`config.mk`:
```
export PLATFORM = ihp-sg13g2
export DESIGN_NAME = sprite_mover_flat
export DESIGN_NICKNAME = d
export VERILOG_FILES = /design/src/rtl/sprite_mover_if.sv /design/src/rtl/sprite_mover.sv /design/src/flat_wrapper.sv
export SDC_FILE = /design/constraint.sdc
export NUM_CORES = 1
export LEC_CHECK = 0
export BUFFER_PORTS_ARGS = -buffer_cell sg13g2_buf_2
export CAP_MARGIN = 40
export CORE_MARGIN = 20
export CORE_UTILIZATION = 29
export DETAILED_ROUTE_END_ITERATION = 6
export GPL_TIMING_DRIVEN = 0
export SYNTH_ARGS = -nofsm -noshare
export SYNTH_HDL_FRONTEND = slang
export SYNTH_SLANG_ARGS = --single-unit
```
`constraint.sdc`:
```
create_clock -name clk -period 3.3 [get_ports clk]
set_input_delay 0.495 -clock clk [delete_from_list [all_inputs] [get_ports clk]]
set_output_delay 0.495 -clock clk [all_outputs]
set_load 0.02 [all_outputs]
```
`src/rtl/sprite_mover_if.sv`:
```
// Signal bundle between the frame/tick sources and the sprite mover.
interface sprite_mover_if;
    logic       tick;
    logic       run;
    logic       vblank;
    logic [9:0] x_pos;
    logic [9:0] y_pos;
    logic       dir_x;
    logic       dir_y;
    logic       bounce;
    logic       overrun;

    modport master (
        output tick, run, vblank,
        input  x_pos, y_pos, dir_x, dir_y, bounce, overrun
    );

    modport slave (
        input  tick, run, vblank,
        output x_pos, y_pos, dir_x, dir_y, bounce, overrun
    );
endinterface

```
`src/rtl/sprite_mover.sv`:
```
// Bouncing sprite position: a tick requests one step, applied one cycle after the next vblank.
// No backpressure: requests coalesce while pending, the sticky overrun flag records the excess.
module sprite_mover #(
    parameter int SCREEN_W = 640,
    parameter int SCREEN_H = 480,
    parameter int SPR_W    = 16,
    parameter int SPR_H    = 16,
    parameter int STEP_X   = 2,
    parameter int STEP_Y   = 2,
    parameter int INIT_X   = 0,
    parameter int INIT_Y   = 0
) (
    input logic           clk,
    input logic           reset,
    sprite_mover_if.slave bus
);
    localparam int LIM_X = SCREEN_W - SPR_W;
    localparam int LIM_Y = SCREEN_H - SPR_H;

    typedef enum logic [1:0] {IDLE, PENDING, UPDATE} state_t;

    state_t     state_q;
    logic [9:0] x_q, y_q;
    logic       dir_x_q, dir_y_q, bounce_q, overrun_q;

    logic [9:0] x_d, y_d;
    logic       dir_x_d, dir_y_d, bounce_x, bounce_y;

    // One axis step, returns {reflected, new_dir, new_pos}; 11-bit compares avoid wrap.
    function automatic logic [11:0] axis_next(input logic [9:0] pos, input logic dir,
                                              input int step, input int lim);
        logic [10:0] pos_ext;
        pos_ext = {1'b0, pos};
        if (dir) begin
            if (pos_ext + 11'(step) >= 11'(lim))
                axis_next = {1'b1, 1'b0, 10'(lim)};
            else
                axis_next = {1'b0, 1'b1, pos + 10'(step)};
        end else begin
            if (pos_ext <= 11'(step))
                axis_next = {1'b1, 1'b1, 10'd0};
            else
                axis_next = {1'b0, 1'b0, pos - 10'(step)};
        end
    endfunction

    always_comb begin
        {bounce_x, dir_x_d, x_d} = axis_next(x_q, dir_x_q, STEP_X, LIM_X);
        {bounce_y, dir_y_d, y_d} = axis_next(y_q, dir_y_q, STEP_Y, LIM_Y);
    end

    always_ff @(posedge clk) begin
        if (reset) begin
            state_q   <= IDLE;
            x_q       <= 10'(INIT_X);
            y_q       <= 10'(INIT_Y);
            dir_x_q   <= 1'b1;
            dir_y_q   <= 1'b1;
            bounce_q  <= 1'b0;
            overrun_q <= 1'b0;
        end else begin
            bounce_q <= 1'b0;
            case (state_q)
                IDLE: begin
                    // A vblank coinciding with the tick is deliberately not used.
                    if (bus.tick && bus.run)
                        state_q <= PENDING;
                end
                PENDING: begin
                    if (bus.tick && bus.run)
                        overrun_q <= 1'b1;
                    if (!bus.run)
                        state_q <= IDLE;
                    else if (bus.vblank)
                        state_q <= UPDATE;
                end
                UPDATE: begin
                    x_q      <= x_d;
                    y_q      <= y_d;
                    dir_x_q  <= dir_x_d;
                    dir_y_q  <= dir_y_d;
                    bounce_q <= bounce_x | bounce_y;
                    state_q  <= IDLE;
                end
                default: state_q <= IDLE;
            endcase
        end
    end

    assign bus.x_pos   = x_q;
    assign bus.y_pos   = y_q;
    assign bus.dir_x   = dir_x_q;
    assign bus.dir_y   = dir_y_q;
    assign bus.bounce  = bounce_q;
    assign bus.overrun = overrun_q;
endmodule
```
`src/flat_wrapper.sv`:
```
// flat-port wrapper written by rule: the top's interface ports become plain ports
module sprite_mover_flat 
#(
    parameter int SCREEN_W = 640,
    parameter int SCREEN_H = 480,
    parameter int SPR_W    = 16,
    parameter int SPR_H    = 16,
    parameter int STEP_X   = 2,
    parameter int STEP_Y   = 2,
    parameter int INIT_X   = 0,
    parameter int INIT_Y   = 0
)
  (clk, reset, bus_tick, bus_run, bus_vblank, bus_x_pos, bus_y_pos, bus_dir_x, bus_dir_y, bus_bounce, bus_overrun);
  sprite_mover_if bus_i ();
  input logic clk;
  input logic reset;
  input wire logic [$bits(bus_i.tick)-1:0] bus_tick;
  input wire logic [$bits(bus_i.run)-1:0] bus_run;
  input wire logic [$bits(bus_i.vblank)-1:0] bus_vblank;
  output wire logic [$bits(bus_i.x_pos)-1:0] bus_x_pos;
  output wire logic [$bits(bus_i.y_pos)-1:0] bus_y_pos;
  output wire logic [$bits(bus_i.dir_x)-1:0] bus_dir_x;
  output wire logic [$bits(bus_i.dir_y)-1:0] bus_dir_y;
  output wire logic [$bits(bus_i.bounce)-1:0] bus_bounce;
  output wire logic [$bits(bus_i.overrun)-1:0] bus_overrun;
  assign bus_i.tick = bus_tick;
  assign bus_i.run = bus_run;
  assign bus_i.vblank = bus_vblank;
  assign bus_x_pos = bus_i.x_pos;
  assign bus_y_pos = bus_i.y_pos;
  assign bus_dir_x = bus_i.dir_x;
  assign bus_dir_y = bus_i.dir_y;
  assign bus_bounce = bus_i.bounce;
  assign bus_overrun = bus_i.overrun;
  sprite_mover #(.SCREEN_W(SCREEN_W), .SCREEN_H(SCREEN_H), .SPR_W(SPR_W), .SPR_H(SPR_H), .STEP_X(STEP_X), .STEP_Y(STEP_Y), .INIT_X(INIT_X), .INIT_Y(INIT_Y)) u_core (.clk(clk), .reset(reset), .bus(bus_i));
endmodule
```
==> results.py, run 1 <==
metrics = {
    "status": {
        "status": "completed",
    },
    "hold_path": {
        "min-delay-start": "u_core.bus.y_pos[9]$_SDFFE_PP0P_",
        "min_path_type": "reg -> reg",
        "min_to": "u_core.bus.y_pos[9]$_SDFFE_PP0P_",
        "hold_path_depth": 2,
    },
    "timing": {
        "relSlewSlack_pct": 85.43,
        "maxSlewViolCount": 0,
        "holdWs_ns": 0.3221,
        "totalNegativeSetupSlack_ns": 0,
        "rsz0062_at_grt": "false",
        "fin_skew_ns": 0.005750,
        "drv_fanout": 0,
        "timing.final.crit_period_ns": 1.587,
        "final-hold-violation-count": 0,
        "setup_slack_ns": 1.713,
        "worstMarginPinSlew_ns": 0.3652,
        "setup_violations": 0,
        "max_freq_ghz": 0.6300,
        "fin_crit_sh_pct": 48.10,
    },
    "finish": {
        "final_area_sq_um": 3730,
        "antenna_cells": 0,
        "stdcell_count": 300,
        "layout_commonest_cell": "buf_1",
        "fillers": 695,
        "drive_gt1_share_pct": 11.33,
        "final_cell_mix": "31 x buf_1, 27 x buf_2, 26 x o21ai_1, 24 x dfrbpq_1, 24 x tiehi",
        "num-nets-final": 307,
        "synthToLayoutAreaGrowth_pct": 18.78,
        "utilization_pct": 36.61,
    },
    "place": {
        "gp_congestion": 0.4883,
        "port_buffers": 25,
        "post-place-ws_ns": 1.760,
        "dp_cells": 295,
        "hpwl_mm": 5.347,
        "placed_area_sq_um": 3658,
    },
    "floorplan": {
        "coreArea_sq_um": 10190,
        "dieArea_sq_um": 20750,
        "dieWidth_microns": 144.1,
        "pin_count": 29,
        "fp.dieH_microns": 144.1,
        "rows": 26,
        "taps": 0,
        "start_util_pct": 30.82,
    },
    "worst_setup_path": {
        "r2r_start": "u_core.bus.x_pos[3]$_SDFFE_PP0P_",
        "crit_required_ns": 3.37,
        "r2r_slack_ns": 1.71,
        "r2r-end": "u_core.bus.bounce$_SDFF_PP0_",
        "cp_max_fo": 8,
        "start_kind": "flop",
        "r2r_cells": 7,
        "cp-end-kind": "flop",
        "criticalPathCategory": "reg -> reg",
        "arrival_ns": 1.66,
    },
    "logic_synthesis": {
        "ys_seq_area_share_pct": 37.44,
        "ys_warn_count": 1,
        "yosys.area.top_type_share_pct": 37.44,
        "syn_area_sq_um": 3141,
        "synth.distinct_cells": 31,
        "syn_inst": 230,
        "syn_area_per_cell_sq_um": 13.66,
        "yosys.area.top_type": "dfrbpq_1",
        "synth-seq-cells": 24,
        "ys_top_cells_by_area": "dfrbpq_1 37%, o21ai_1 7.5%, nor3_1 5.8%",
    },
    "global_routing": {
        "overflow": 0,
        "grt_max_degree": 9,
        "grt_pass1_wl_mm": 10.95,
        "first_global_vias": 1859,
        "antenna_found_initial": 0,
        "track_usage_pct": 4.474,
    },
    "clocking": {
        "cts_buffers": 5,
        "hold_buffers": 0,
        "clockRootBuffer": "buf_4",
        "clk_path_buf_depth": 2,
        "postCtsSetupBuffers": 0,
        "cts.reportedPaths.clkPinSlew_ns": 0.05,
        "cts_max_level": 2,
        "cts_resized": 0,
        "cts.sinks": 24,
        "cts_tree": "done",
        "clk_latency_ns": 0.19,
    },
    "drt": {
        "detail_route.iter0.violations": 166,
        "remaining_drc_errors": 0,
        "drt-vias-per-instance": 6.183,
        "ant_nets": 0,
        "routed_wl_mm": 6.797,
        "wl_per_cell_microns": 22.66,
        "num_vias": 1855,
        "first_pass_iters": 4,
    },
    "power": {
        "vdd_drop_max_uv": 1425,
        "powerDensity_nw_per_um2": 161.3,
        "p_total_mw": 0.6016,
        "p_leak_nw": 410.7,
    },
    "flow_run": {
        "drv_cap": 0,
    },
}
sequential cells by signal, indices dropped and copies added, names as in the netlist:
| signal | cells |
|---|---|
| u_core.bus.x_pos | 9 |
| u_core.bus.y_pos | 9 |
| u_core.state_q | 2 |
| u_core.bus.bounce | 1 |
| u_core.bus.dir_x | 1 |
| u_core.bus.dir_y | 1 |
| u_core.bus.overrun | 1 |
layer usage:
metal | up-vias | GRT usage, % | part of all wire (%) | wire length (microns)
Metal3 | 37 | 7.256 | 46 | 3106
Metal2 | 844 | 11.09 | 52 | 3515
Metal4 | 2 | 0 | 2.2 | 148
Metal5 | - | 0 | 0.38 | 26
Metal1 | 972 | - | - | -
cells in the mapped netlist:
| cell type | number |
|---|---|
| buf_2 | 2 |
| nand2b_1 | 6 |
| tielo | 1 |
| inv_1 | 9 |
| and3_1 | 4 |
| o21ai_1 | 26 |
| nor2b_1 | 4 |
| a22oi_1 | 8 |
| nor4_2 | 1 |
| xnor2_1 | 1 |
| and2_1 | 6 |
| dfrbpq_1 | 24 |
| mux2_1 | 3 |
| a21o_1 | 7 |
| nor3_1 | 20 |
| nand4_1 | 2 |
| or3_1 | 2 |
| nand2_1 | 17 |
| tiehi | 1 |
| and4_1 | 2 |
| nand3b_1 | 3 |
| or2_1 | 2 |
| a221oi_1 | 9 |
| xor2_1 | 1 |
| buf_1 | 15 |
| nand3_1 | 9 |
| a21oi_1 | 18 |
| or4_1 | 2 |
| nor4_1 | 6 |
| nor2_1 | 18 |
| buf_8 | 1 |
power by group:
group / switching [mW] / total [mW] / internal [mW]
combinational: 0.0448 / 0.0749 / 0.0301
clock: 0.0636 / 0.120 / 0.0560
sequential: 0.00667 / 0.407 / 0.400
cells by family after synthesis:
group	after synthesis	synth area share [%]
other	2	0.4622
multiplexers	3	1.733
AND/OR/NAND/NOR	104	30.62
AO/OA/AOI/OAI	68	22.47
buffers and inverters	27	6.355
flip-flops	24	37.44
XOR/XNOR	2	0.9244
worst max-delay path, cell delays in order (launching register included):
cell,delay (ns)
dfrbpq_1,0.20
buf_8,0.08
buf_1,0.14
nand3_1,0.18
a221oi_1,0.36
nor2_1,0.21
o21ai_1,0.14
and3_1,0.15
layout make-up:
cell class / instances / area (sq um) / share of cell area [%]
plain buffers: 18 / 150.6 / 4.037
flip-flops and latches: 24 / 1176 / 31.52
inverters: 9 / 48.99 / 1.313
multi-input cells: 177 / 1751 / 46.94
tie cells: 26 / 188.7 / 5.058
clock buffers: 5 / 72.58 / 1.946
repair buffers: 41 / 342.9 / 9.193
how the worst max path moves through the flow:
stage                                     startpoint                               end  slack, ns  depth (start not counted)
finish              u_core.bus.x_pos[3]$_SDFFE_PP0P_      u_core.bus.bounce$_SDFF_PP0_       1.71                          7
global placement    u_core.bus.x_pos[1]$_SDFFE_PP0P_      u_core.bus.bounce$_SDFF_PP0_       1.89                          5
global route        u_core.bus.x_pos[3]$_SDFFE_PP0P_  u_core.bus.x_pos[5]$_SDFFE_PP0P_       1.62                          7
CTS                 u_core.bus.x_pos[3]$_SDFFE_PP0P_      u_core.bus.bounce$_SDFF_PP0_       1.73                          7
detailed placement  u_core.bus.x_pos[3]$_SDFFE_PP0P_      u_core.bus.bounce$_SDFF_PP0_       1.76                          7
floorplan           u_core.bus.x_pos[3]$_SDFFE_PP0P_  u_core.bus.x_pos[5]$_SDFFE_PP0P_       2.07                          6
(Power assumes the default switching activity.)
==> run 2: changes to the inputs <==
clock period = 1.3 ns   (was 3.3 ns; I/O delays follow)
==> run 2 against run 1 <==
- fmax is 29% higher
- critical path depth is 2 higher
- final cell count rose by 4.0%
- critical path type unchanged
- critical endpoint is now u_core.bus.x_pos[7]$_SDFFE_PP0P_
==> results.py, run 2 (synthesized netlist as in run 1, its figures left out) <==
metrics = {
    "status": {
        "status": "completed",
    },
    "power": {
        "p_leak_nw": 401.1,
        "vdd_drop_max_uv": 3076,
        "p_total_mw": 1.553,
        "powerDensity_nw_per_um2": 396.0,
    },
    "finish": {
        "final_cell_mix": "35 x buf_2, 34 x buf_1, 26 x o21ai_1, 24 x tiehi, 23 x dfrbpq_1",
        "num-nets-final": 319,
        "antenna_cells": 0,
        "regArea_sq_um": 1178,
        "layout_commonest_cell": "buf_2",
        "multiInputGateArea_sq_um": 1822,
        "drive_gt1_share_pct": 17.63,
        "synthToLayoutAreaGrowth_pct": 24.84,
        "fillers": 683,
    },
    "worst_setup_path": {
        "cp_max_fo": 8,
        "arrival_ns": 1.29,
        "crit_required_ns": 1.36,
        "cp-end-kind": "flop",
        "criticalPathCategory": "reg -> reg",
        "start_kind": "flop",
    },
    "clocking": {
        "cts.reportedPaths.clkPinSlew_ns": 0.05,
        "clockRootBuffer": "buf_4",
        "cts.sinks": 24,
        "clk_path_buf_depth": 2,
        "clk_latency_ns": 0.19,
        "cts_max_level": 2,
        "cts_buffers": 5,
        "cts_tree": "done",
    },
    "drt": {
        "detail_route.iter0.violations": 160,
        "drt-vias-per-instance": 6.112,
        "remaining_drc_errors": 0,
        "wl_per_cell_microns": 22.86,
        "ant_nets": 0,
        "first_pass_iters": 4,
        "num_vias": 1907,
        "routed_wl_mm": 7.131,
    },
    "global_routing": {
        "track_usage_pct": 4.550,
        "grt_pass1_wl_mm": 11.17,
        "antenna_found_initial": 0,
        "overflow": 0,
        "first_global_vias": 1877,
        "grt_max_degree": 9,
    },
    "timing": {
        "max_freq_ghz": 0.8138,
        "relSlewSlack_pct": 90.48,
        "timing.final.crit_period_ns": 1.229,
        "totalNegativeSetupSlack_ns": 0,
        "maxSlewViolCount": 0,
        "final-hold-violation-count": 0,
        "rsz0062_at_grt": "false",
        "fin_skew_ns": 0.005676,
        "drv_fanout": 0,
        "worstMarginPinSlew_ns": 0.2387,
        "fin_crit_sh_pct": 94.52,
        "setup_violations": 0,
    },
    "floorplan": {
        "dieWidth_microns": 144.1,
        "fp.dieH_microns": 144.1,
        "pin_count": 29,
        "dieArea_sq_um": 20750,
        "taps": 0,
        "start_util_pct": 30.82,
        "rows": 26,
        "coreArea_sq_um": 10190,
    },
    "place": {
        "gp_congestion": 0.4883,
        "hpwl_mm": 5.347,
        "port_buffers": 25,
    },
    "hold_path": {
        "min_path_type": "in -> reg",
    },
    "flow_run": {
        "drv_cap": 0,
    },
}
==> run 2: cell types whose count changed in the layout (fill, tap and decap cells not counted), moves of 2 or more <==
cell / delta
a21oi_2: +2
nor4_2: +3
nand2_2: +2
buf_1: +3
nor3_1: -2
a21oi_1: -2
nand2_1: -2
buf_2: +8
nor4_1: -3
nor3_2: +2
==> run 2: per-stage QoR <==
step	util [%]	hold WS, ns	cell area, sq um	setup WS (ns)	std cells
after detailed placement	35.90	0.3141	3658	-0.2401	295
after CTS	37.27	0.1631	3798	-0.01100	304
after global routing	38.48	0.1617	3921	0.003081	312
after global placement	34.76	0.3083	3542	-0.1125	279
final	38.48	0.1762	3921	0.07126	312
after floorplan	-	0.2938	3315	0.07349	254
==> run 2: cell type report <==
cell class | instances | area share [%]
flip-flops and latches | 24 | 30.03
inverters | 9 | 1.249
clock buffers | 5 | 1.851
tie cells | 26 | 4.813
multi-input cells | 177 | 46.46
repair buffers | 53 | 11.75
plain buffers | 18 | 3.841
==> run 2: path summary, 6_finish.rpt <==
path                                    startpoint                                to  slack, ns  cells after the start
setup / recovery  u_core.bus.x_pos[7]$_SDFFE_PP0P_  u_core.bus.x_pos[7]$_SDFFE_PP0P_       0.07                      9
hold / removal                          bus_vblank    u_core.state_q[1]$_SDFFE_PP0P_       0.18                      3
setup reg to reg  u_core.bus.x_pos[7]$_SDFFE_PP0P_  u_core.bus.x_pos[7]$_SDFFE_PP0P_       0.07                      9
hold reg to reg   u_core.bus.y_pos[9]$_SDFFE_PP0P_  u_core.bus.y_pos[9]$_SDFFE_PP0P_       0.33                      2
==> run 2: routing by layer <==
layer   wire length (microns)  global-route usage (%)  up-vias
Metal5                     35                       0        -
Metal4                    203                       0        5
Metal3                   3143                   7.272       59
Metal2                   3749                   11.42      852
Metal1                      -                       -      991
==> run 2: worst max-delay path: stages, from the launching register on <==
cell      delay, ns
dfrbpq_1       0.18
buf_2          0.08
buf_2          0.11
nor3_1         0.13
a221oi_1       0.11
buf_2          0.13
buf_1          0.09
nor3_1         0.11
o21ai_1        0.07
a21oi_1        0.09
==> run 2: where the power goes <==
group	internal, mW	switching, mW
Sequential	1.02	0.0181
Combinational	0.0915	0.122
Clock	0.142	0.162
==> run 2: repair_timing <==
item                                    CTS  global route
cloned                                    0             0
resized for setup                         7            15
endpoints found under the setup margin   12            15
hold endpoints to repair                  0             0
pin swaps                                 3             5
hold buffers                              0             0
setup buffers                             4             8
